[config.mk]
export PLATFORM = ihp-sg13g2
export DESIGN_NAME = systolic_pe_acc
export DESIGN_NICKNAME = d
export VERILOG_FILES = /design/src/rtl/systolic_pe_acc.sv
export SDC_FILE = /design/constraint.sdc
export NUM_CORES = 1
export LEC_CHECK = 0
export ABC_CLOCK_PERIOD_IN_PS = 6400
export BUFFER_PORTS_ARGS = -buffer_cell sg13g2_buf_4
export CAP_MARGIN = 5
export CORE_ASPECT_RATIO = 1.1
export CORE_MARGIN = 20
export CORE_UTILIZATION = 60
export DETAILED_ROUTE_END_ITERATION = 10
export PLACE_DENSITY_LB_ADDON = 0.08
export SLEW_MARGIN = 5
export SYNTH_ARGS = -nofsm -noshare
export SYNTH_HDL_FRONTEND = slang
export SYNTH_SLANG_ARGS = --single-unit
[constraint.sdc]
create_clock -name clk -period 6.4 [get_ports clk]
set_clock_uncertainty 0.2 [all_clocks]
set_input_delay 0.64 -clock clk [delete_from_list [all_inputs] [get_ports clk]]
set_output_delay 0.64 -clock clk [all_outputs]
set_load 0.02 [all_outputs]
[src/rtl/systolic_pe_acc.sv]
// systolic_pe_acc: output-stationary systolic MAC PE with operand forwarding and a valid/ready result.
// Build option PE_ACC_SAT_EN: saturating accumulation with a sticky sat_flag (wrap-around otherwise).
module systolic_pe_acc #(
  parameter int DATA_WIDTH = 16,
  parameter int ACC_WIDTH  = 40,
  parameter int CNT_WIDTH  = 8,
  parameter bit SIGNED     = 1'b1
) (
  input  logic                  clk,
  input  logic                  rst,
  input  logic                  start,
  input  logic [CNT_WIDTH-1:0]  k_len,
  input  logic [DATA_WIDTH-1:0] a_in,
  input  logic                  a_vld_in,
  input  logic [DATA_WIDTH-1:0] b_in,
  input  logic                  b_vld_in,
  output logic [DATA_WIDTH-1:0] a_out,
  output logic                  a_vld_out,
  output logic [DATA_WIDTH-1:0] b_out,
  output logic                  b_vld_out,
  output logic [ACC_WIDTH-1:0]  res_data,
  output logic                  res_valid,
  input  logic                  res_ready,
  output logic                  busy,
  output logic                  err,
  output logic                  sat_flag
);
  localparam logic [1:0] IDLE = 2'd0;
  localparam logic [1:0] ACC  = 2'd1;
  localparam logic [1:0] HOLD = 2'd2;
  logic [1:0] state_q, state_d;
  logic [CNT_WIDTH-1:0] cnt_q, cnt_d, klen_q, klen_d;
  logic [ACC_WIDTH-1:0] acc_q, acc_d;
  logic err_q, err_d, sat_q, sat_d;
  logic [DATA_WIDTH-1:0] a_q, b_q;
  logic av_q, bv_q;
  logic signed [2*DATA_WIDTH-1:0] prod_s;
  logic [2*DATA_WIDTH-1:0] prod_u;
  logic signed [ACC_WIDTH-1:0] ext_s;
  logic [ACC_WIDTH-1:0] ext_u, ext, sum, mac_val;
  logic mac, hs, can_start, ovf;
  assign prod_s = $signed(a_in) * $signed(b_in);
  assign prod_u = a_in * b_in;
  assign ext_s = prod_s;
  assign ext_u = ACC_WIDTH'(prod_u);
  assign ext = SIGNED ? ext_s : ext_u;
  assign sum = acc_q + ext;
`ifdef PE_ACC_SAT_EN
  localparam logic [ACC_WIDTH-1:0] SMAX = {1'b0, {(ACC_WIDTH-1){1'b1}}};
  // Signed overflow: operands agree in sign but the sum does not; unsigned: carry out wraps below acc.
  assign ovf = SIGNED ? ((acc_q[ACC_WIDTH-1] == ext[ACC_WIDTH-1]) && (sum[ACC_WIDTH-1] != acc_q[ACC_WIDTH-1]))
                      : (sum < acc_q);
  assign mac_val = !ovf ? sum : SIGNED ? (acc_q[ACC_WIDTH-1] ? ~SMAX : SMAX) : '1;
`else
  assign ovf = 1'b0;
  assign mac_val = sum;
`endif
  assign mac = a_vld_in & b_vld_in;
  assign hs = (state_q == HOLD) & res_ready;
  assign can_start = start & ((state_q == IDLE) | hs);
  always_comb begin
    state_d = state_q;
    cnt_d = cnt_q;
    klen_d = klen_q;
    acc_d = acc_q;
    sat_d = sat_q;
    if (state_q == ACC && mac) begin
      acc_d = mac_val;
      cnt_d = cnt_q + CNT_WIDTH'(1);
      sat_d = sat_q | ovf;
      if (cnt_q == klen_q - CNT_WIDTH'(1)) state_d = HOLD;
    end
    if (hs) state_d = IDLE;
    if (can_start) begin
      klen_d = k_len;
      acc_d = '0;
      cnt_d = '0;
      state_d = (k_len == '0) ? HOLD : ACC;
    end
    err_d = err_q | (start & ~can_start) | (mac & (state_q != ACC));
  end
  always_ff @(posedge clk or negedge rst) begin
    if (!rst) begin
      state_q <= IDLE;
      cnt_q <= '0;
      klen_q <= '0;
      acc_q <= '0;
      err_q <= 1'b0;
      sat_q <= 1'b0;
      a_q <= '0;
      b_q <= '0;
      av_q <= 1'b0;
      bv_q <= 1'b0;
    end else begin
      state_q <= state_d;
      cnt_q <= cnt_d;
      klen_q <= klen_d;
      acc_q <= acc_d;
      err_q <= err_d;
      sat_q <= sat_d;
      a_q <= a_vld_in ? a_in : a_q;
      b_q <= b_vld_in ? b_in : b_q;
      av_q <= a_vld_in;
      bv_q <= b_vld_in;
    end
  end
  assign a_out = a_q;
  assign b_out = b_q;
  assign a_vld_out = av_q;
  assign b_vld_out = bv_q;
  assign res_data = acc_q;
  assign res_valid = state_q == HOLD;
  assign busy = state_q == ACC;
  assign err = err_q;
  assign sat_flag = sat_q;
endmodule

Yosys cells after proc, flatten, opt, wreduce, memory -nomap -nowiden
Index checks and enable logic that the tools add are counted.
{"block": "classes", "addsub": 3, "n_mul": 1, "n_eq_ne": 4, "muxes": 9, "bitwise_logic": 9, "reduce_logical": 7}
{"op": "$mux 40", "n": 2}
{"op": "$add 40x40->40", "n": 1}
{"op": "$mul 16x16->32", "n": 1}
{"op": "$mux 8", "n": 2}
{"op": "$mux 2", "n": 5}
{"op": "$add 8x1->8 const B", "n": 1}
{"op": "$eq 8x8->1", "n": 1}
{"op": "$logic_not 8->1", "n": 1}
{"op": "$sub 8x1->8 const B", "n": 1}
{"op": "$reduce_bool 3->1", "n": 2}
{"op": "$and 1x1->1", "n": 5}
{"op": "$or 1x1->1", "n": 3}
{"op": "$eq 2x1->1 const B", "n": 1}
{"op": "$eq 2x2->1 const B", "n": 1}
{"op": "$logic_not 2->1", "n": 1}
{"op": "$ne 2x1->1 const B", "n": 1}
{"op": "$reduce_and 2->1", "n": 1}
{"op": "$reduce_bool 2->1", "n": 1}
{"op": "$logic_and 1x1->1", "n": 1}
{"op": "$not 1->1", "n": 1}
{"block": "totals", "register_bits": 93, "inputBits": 46, "output_inout_bits": 78}

Longest topological paths before layout
Gate-level depths: netlist of the first run.
{"block": "logic_depth", "depth_word": 8, "depth_mapped": 49, "ltp_nobuf": 36}

Worst setup path after synthesis of the first run
Ideal clock, no wire load.
{"block": "synth_timing", "path_type": "input to register", "start": "input a_in[5]", "end": "register acc_q[35], in the netlist res_data[35]", "setup_ns": 0.119, "arrival_ns": 5.603, "required_time_ns": 6.081, "setup_slack_ns": 0.478, "stages": 47, "path_buffers": 11, "cell_sequence": "buf_4 -> buf_8 -> buf_8 -> nand4_1 -> o21ai_1 -> nand2_1 -> a21oi_1 -> and3_1 -> buf_2 -> o21ai_1 -> xnor2_1 -> nor4_1 -> nor4_2 -> xnor2_1 -> xnor2_1 -> xnor2_1 -> buf_4 -> a22oi_1 -> [... 11 more ...] -> xnor2_1 -> nor2b_1 -> o21ai_1 -> buf_4 -> a21oi_1 -> o21ai_1 -> buf_2 -> a21oi_2 -> o21ai_1 -> a21o_1 -> buf_4 -> and3_2 -> o21ai_1 -> a21o_2 -> buf_8 -> a22oi_1 -> mux2_1 -> a21o_1"}
{"block": "synth_via", "elab_chain_len": 4}
{"item": "start, declared", "line_no": "13", "rtl": "input logic [DATA_WIDTH-1:0] a_in,"}
{"item": "$mul 16x16->32", "line_no": "42", "rtl": "assign prod_s = $signed(a_in) * $signed(b_in);"}
{"item": "$add 40x40->40", "line_no": "47", "rtl": "assign sum = acc_q + ext;"}
{"item": "$mux 40", "line_no": "67", "rtl": "if (state_q == ACC && mac) begin"}
{"item": "$mux 40", "line_no": "74", "rtl": "if (can_start) begin"}
{"item": "end signal, assigned", "line_no": "87", "rtl": "acc_q <= '0;"}
{"item": "end signal, assigned", "line_no": "98", "rtl": "acc_q <= acc_d;"}
{"item": "end, declared", "line_no": "33", "rtl": "logic [ACC_WIDTH-1:0] acc_q, acc_d;"}
Every way passes these cells. The select of a mux whose other input is x is not followed.
A chain may end at the register's enable or synchronous reset.

Final worst setup path of the first run
{"block": "layout_timing", "start": "input a_in[6]", "end": "register acc_q[37], in the netlist res_data[37]"}
Same word-level chain as after synthesis.

==> metrics.cfg, run 1 <==
[synth]
netlist_area_um2 = 37900
synth.area.mux_share = 0.03543
synth_flop_cell = dfrbpq_1
yosys.area_share.simple = 0.3057
syn_avg_cell_area_um2 = 11.40
ys_seq_elements = 93
synth_compound_area_frac = 0.2056
synthDistinctLibCells = 39
synthCells = 3326
ys_warn_count = 1
synthesis.nets = 3372
synth-seq-area-share = 0.1202
synth_comb_area_leader = simple AND/OR/NAND/NOR gates
synth-xor-area-share = 0.2202

[timing]
fmax_mhz = 159.1
finalCritPeriodShare = 0.9824
worstMarginPinSlew_ps = 458.4
post-route-min-period_ps = 6287
drv_fanout = 1
tns_ps = 0
relSlewSlack = 0.8172
setup_ws_ps = 112.7
drv_slew = 0
timing_hold_violations_final = 0
setup_viol = 0
rsz0062_at_grt = true

[global_routing]
antenna_found_initial = 0
grt_pass1_vias = 21204
grt_pass1_wl_um = 133300
grt_overflow_total = 0
grt_max_degree = 17
grt_usage = 0.1278

[hold_path]
hp-start = res_data[14]
whs_path_depth = 2
hold_path.class = register to register

[clock_network]
tritoncts = done
cts_root_buf = buf_8
htree_levels = 4
clock_sinks = 93
cts_made_buffers = 17
clk_path_buf_depth = 2
insertion_delay_ps = 310
clkTransAtPathRegs_ps = 30
holdBufCountCts = 0

[critical_path]
reg2regPathDepth = 40
arrival_ps = 6290
startpoint = a_in[6]
worstSetupPathType = input pin to register
start_kind = input pin
critPathMaxFanout = 8
worstReg2RegStart = res_data[1]
end_kind = register
slowest_delay_ps = 220
cpMostUsedCell = o21ai_1
critical_path.slowest_cell = and3_2
required_ps = 6400

[layout]
diodes = 0
final_nets = 3788
final_common_cell = buf_1
final_cell_mix = 476 x buf_1, 472 x nand2_1, 431 x xnor2_1
fillers = 3363
syn_to_final_growth_pct = 11.94
drive_gt1_frac = 0.09992
post-route-util = 0.6805

[place]
hpwl_um = 72220
port_buffers = 122
gp_congestion = 0.5079
pre_cts_slack_ps = -213.1

[die]
dieArea_um2 = 84900
num_tap_cells = 0
num_rows = 69
die-height_um = 303.6
start_util = 0.6079
die_w_um = 279.6
coreArea_um2 = 62350
ioPinCount = 124

[drt]
antenna_left = 0
wl_per_cell_um = 23.92
drt-pass1-iter-count = 5
drt-total-wl_um = 89540
drt-initial-drc-count = 1677
via_per_inst = 6.354
drcViolationCount = 0
via_count = 23783

[flow_run]
maxCapViolations = 0

[outcome]
run_status = complete, but fails checks
violations = fanout limit

[registers in the layout, indices dropped and copies added (netlist names)]
register,cells
a_out,16
klen_q,8
cnt_q,8
err,1
b_out,16
state_q,2
a_vld_out,1
b_vld_out,1
res_data,40
[timing repair]
item,in CTS,in global routing
endpoints found under the setup margin,0,11
gates resized for setup,0,144
setup buffers,0,219
[path summary, 6_finish.rpt]
path / end / slack [ps]
hold / removal: res_data[14] / 90
setup reg to reg: res_data[37] / 960
setup / recovery: res_data[37] / 110
min in group asynchronous: klen_q[3] / 560
max in group asynchronous: res_data[0] / 4830
hold reg to reg: res_data[14] / 90
[kinds of logic after synthesis]
family | count (synthesis)
AOI/OAI and AO/OA | 775
and+or+nand+nor | 1363
DFF | 93
other | 1
buffers and inverters | 445
muxes | 74
xor gates and xnor gates | 575
[cell type report]
class	instances	area, um2	area share
multi-input cells	2787	29330	0.6913
repair buffers	730	7149	0.1685
flip-flops and latches	93	4556	0.1074
clock buffers	17	749.3	0.01766
inverters	112	618.7	0.01458
clock inverters	3	16.33	0.0003849
tie cells	1	7.258	0.0001711
[critical path: cells and delay by family]
kind | cells | cell delay (ps)
compound gates | 21 | 2530
mux | 2 | 390
buf+inv | 8 | 980
simple gates | 6 | 850
xor+xnor | 6 | 870
[synth_stat cells (66+ instances only)]
library cell / instances / area [um2]
or2_1: 67 / 607.8
nand2_1: 485 / 3520
nor2_1: 255 / 1851
xnor2_1: 431 / 6256
and2_1: 94 / 852.8
nand2b_1: 72 / 653.2
a22oi_1: 79 / 857.0
o21ai_1: 342 / 3103
buf_1: 186 / 1350
mux2_1: 74 / 1343
nand4_1: 66 / 718.5
a21o_1: 95 / 1207
xor2_1: 144 / 2090
nand3_1: 82 / 743.9
inv_1: 109 / 593.3
dfrbpq_1: 93 / 4556
a21oi_1: 208 / 1887
[per-stage QoR]
step	hold slack (ps)	cells	cell area (um2)
floorplan	102.9	3326	37900
global placement	96.21	3504	39110
detailed placement	88.76	3504	39110
CTS	99.10	3524	39880
global route	125.8	3743	42430
finish	93.30	3743	42430
[per-layer routing]
layer   wire length [um]  global-route usage
Metal4              5964            0.004032
Metal5               104                   0
Metal2             45240              0.3132
Metal3             38230              0.2041
Power of run 1 is not shown: default switching activity piles up to over one toggle a cycle in this logic, so the estimate is an artifact.
==> run 2, diff against run 1 <==
--- a/config.mk
+++ b/config.mk
@@ -8,9 +8,11 @@
 export ABC_CLOCK_PERIOD_IN_PS = 6400
 export BUFFER_PORTS_ARGS = -buffer_cell sg13g2_buf_4
 export CAP_MARGIN = 5
-export CORE_ASPECT_RATIO = 1.1
+export CELL_PAD_IN_SITES_DETAIL_PLACEMENT = 0
+export CELL_PAD_IN_SITES_GLOBAL_PLACEMENT = 1
+export CORE_ASPECT_RATIO = 0.5
 export CORE_MARGIN = 20
-export CORE_UTILIZATION = 60
+export CORE_UTILIZATION = 50
 export DETAILED_ROUTE_END_ITERATION = 10
 export PLACE_DENSITY_LB_ADDON = 0.08
 export SLEW_MARGIN = 5
==> run 2 against run 1 <==
  * The run still ends with fanout limit unresolved
  * Die area rose by 19%
  * First-iteration DRC count fell by 38%
  * Cell count fell by 1.9%
  * Maximum frequency rose by 0.64%
  * Critical path depth rose by 4
  * Non-clock buffer count fell by 71
  * Via count fell by 5.6%
  * Worst hold slack improved by 8.3 ps
  * Setup slack improved by 40 ps
  * Design area fell by 2.0%
  * Flip-flop and latch count did not move
  * Critical path type unchanged
==> metrics.cfg, run 2 (synthesized netlist as in run 1, its figures left out) <==
[global_routing]
grt_use_metal2 = 0.2462  ; was 0.3132
busiest_layer = Metal2  ; unchanged
grt_usage = 0.1077  ; was 0.1278
gr-usage-metal4 = 0.0004204  ; was 0.004032
grt_max_degree = 17  ; unchanged
grt_pass1_vias = 21408  ; was 21204
grt_overflow_total = 0  ; unchanged
grt_use_metal3 = 0.1894  ; was 0.2041
antenna_found_initial = 0  ; unchanged
grt_pass1_wl_um = 133700  ; was 133300 um

[drt]
wl_per_cell_um = 23.83  ; was 23.92 um
drcViolationCount = 0  ; unchanged
drt-pass1-iter-count = 5  ; unchanged
via_count = 22455  ; was 23783
drt-initial-drc-count = 1036  ; was 1677
antenna_left = 0  ; unchanged
via_per_inst = 6.115  ; was 6.354
drt-total-wl_um = 87520  ; was 89540 um

[timing]
finalCritPeriodShare = 0.9762  ; was 0.9824
worstMarginPinSlew_ps = 471.7  ; was 458.4 ps
relSlewSlack = 0.8119  ; was 0.8172
post-route-min-period_ps = 6248  ; was 6287 ps
setup_viol = 0  ; unchanged
rsz0062_at_grt = true  ; unchanged
drv_slew = 0  ; unchanged
fmax_mhz = 160.1  ; was 159.1 MHz
timing_hold_violations_final = 0  ; unchanged
drv_fanout = 1  ; unchanged

[clock_network]
cts_made_buffers = 17  ; unchanged
insertion_delay_ps = 230  ; was 310 ps
htree_levels = 4  ; unchanged
clock_sinks = 93  ; unchanged
clkTransAtPathRegs_ps = 30  ; about the same
clk_path_buf_depth = 2  ; unchanged
tritoncts = done  ; unchanged
cts_root_buf = buf_16  ; was buf_8

[place]
place_area_um2 = 39220  ; was 39110 um2
port_buffers = 122  ; unchanged
gp_congestion = 0.4837  ; was 0.5079
hpwl_um = 71790  ; was 72220 um

[layout]
multi_input_area_um2 = 29220  ; was 29330 um2
final_cell_mix = 476 x nand2_1, 431 x xnor2_1, 423 x buf_1  ; was 476 x buf_1, 472 x nand2_1, 431 x xnor2_1
diodes = 0  ; unchanged
largest_reg_flops = 40  ; unchanged
final_common_cell = nand2_1  ; was buf_1
drive_gt1_frac = 0.09096  ; was 0.09992
fin_area_um2 = 41590  ; was 42430 um2
fillers = 4485  ; was 3363
regArea_um2 = 4556  ; unchanged
syn_to_final_growth_pct = 9.732  ; was 11.94%
final_nets = 3717  ; was 3788

[critical_path]
critPathMaxFanout = 8  ; unchanged
cpMostUsedCell = o21ai_1  ; unchanged
start_kind = input pin  ; unchanged
reg2reg_setup_slack_ps = 1090  ; was 960 ps
slowest_delay_ps = 260  ; was 220 ps
required_ps = 6320  ; was 6400 ps
end_kind = register  ; unchanged
worstSetupPathType = input pin to register  ; unchanged
critical_path.slowest_cell = nor4_1  ; was and3_2
arrival_ps = 6160  ; was 6290 ps

[die]
dieArea_um2 = 100800  ; was 84900 um2
die_w_um = 429.4  ; was 279.6 um
num_tap_cells = 0  ; unchanged
start_util = 0.5158  ; was 0.6079
ioPinCount = 124  ; unchanged
num_rows = 50  ; was 69
coreArea_um2 = 73480  ; was 62350 um2
die-height_um = 234.7  ; was 303.6 um

[outcome]
run_status = complete, but fails checks  ; unchanged
violations = fanout limit  ; unchanged

[flow_run]
maxCapViolations = 0  ; unchanged

[hold_path]
hold_path.class = register to register  ; unchanged

[run 2: changes by cell type in the layout (fill, tap and decap cells not counted), sizes merged]
cell,before,now
buf,747,676
[run 2: worst max-delay path: cells and delay by family]
family                    cells  cell delay, ps
xor gates and xnor gates      7            1170
AOI/OAI and AO/OA            16            1820
and+or+nand+nor              11            1200
buffers and inverters        12            1220
muxes                         1             110
[run 2: metal layers]
metal	wire, um	share of wire	up-vias
Metal3	41040	0.47	440
Metal4	2707	0.031	4
Metal5	34	0.00039	-
Metal1	-	-	11806
Metal2	43740	0.50	10205
[run 2: final timing paths]
check	from	depth (start not counted)	to
worst min-delay path	err	1	err
worst max register to register	res_data[0]	40	res_data[39]
max in group asynchronous	rst	6	a_out[4]
min in group asynchronous	rst	1	cnt_q[2]
worst min register to register	err	1	err
worst max-delay path	a_in[1]	47	res_data[39]
[run 2: final cells by class]
type / count / area share
Clock buffer: 17 / 0.01854
Multi-Input combinational cell: 2787 / 0.7025
Timing Repair Buffer: 659 / 0.1541
Sequential cell: 93 / 0.1095
Tie cell: 1 / 0.0001745
Clock inverter: 3 / 0.0003926
Inverter: 112 / 0.01479
[run 2: through the flow]
| stage | hold slack, ps | instances | worst slack, ps | TNS, ps | utilization |
|---|---|---|---|---|---|
| after global placement | 98.11 | 3494 | -193.6 | -1484 | 0.5338 |
| after CTS | 108.7 | 3514 | 26.29 | 0 | 0.5445 |
| after floorplan | 102.9 | 3326 | 478.1 | 0 | - |
| final | 101.6 | 3672 | 152.4 | 0 | 0.5660 |
| after global routing | 124.9 | 3672 | -224.7 | -1789 | 0.5660 |
| after detailed placement | 99.52 | 3494 | -243.2 | -2028 | 0.5338 |
[run 2: what timing repair did]
action                                  in CTS  in global routing
setup buffers                                0                158
hold buffers                                 0                  0
gates resized for setup                      0                 73
endpoints found under the setup margin       0                 11
Power of run 2 is left out for the same reason.
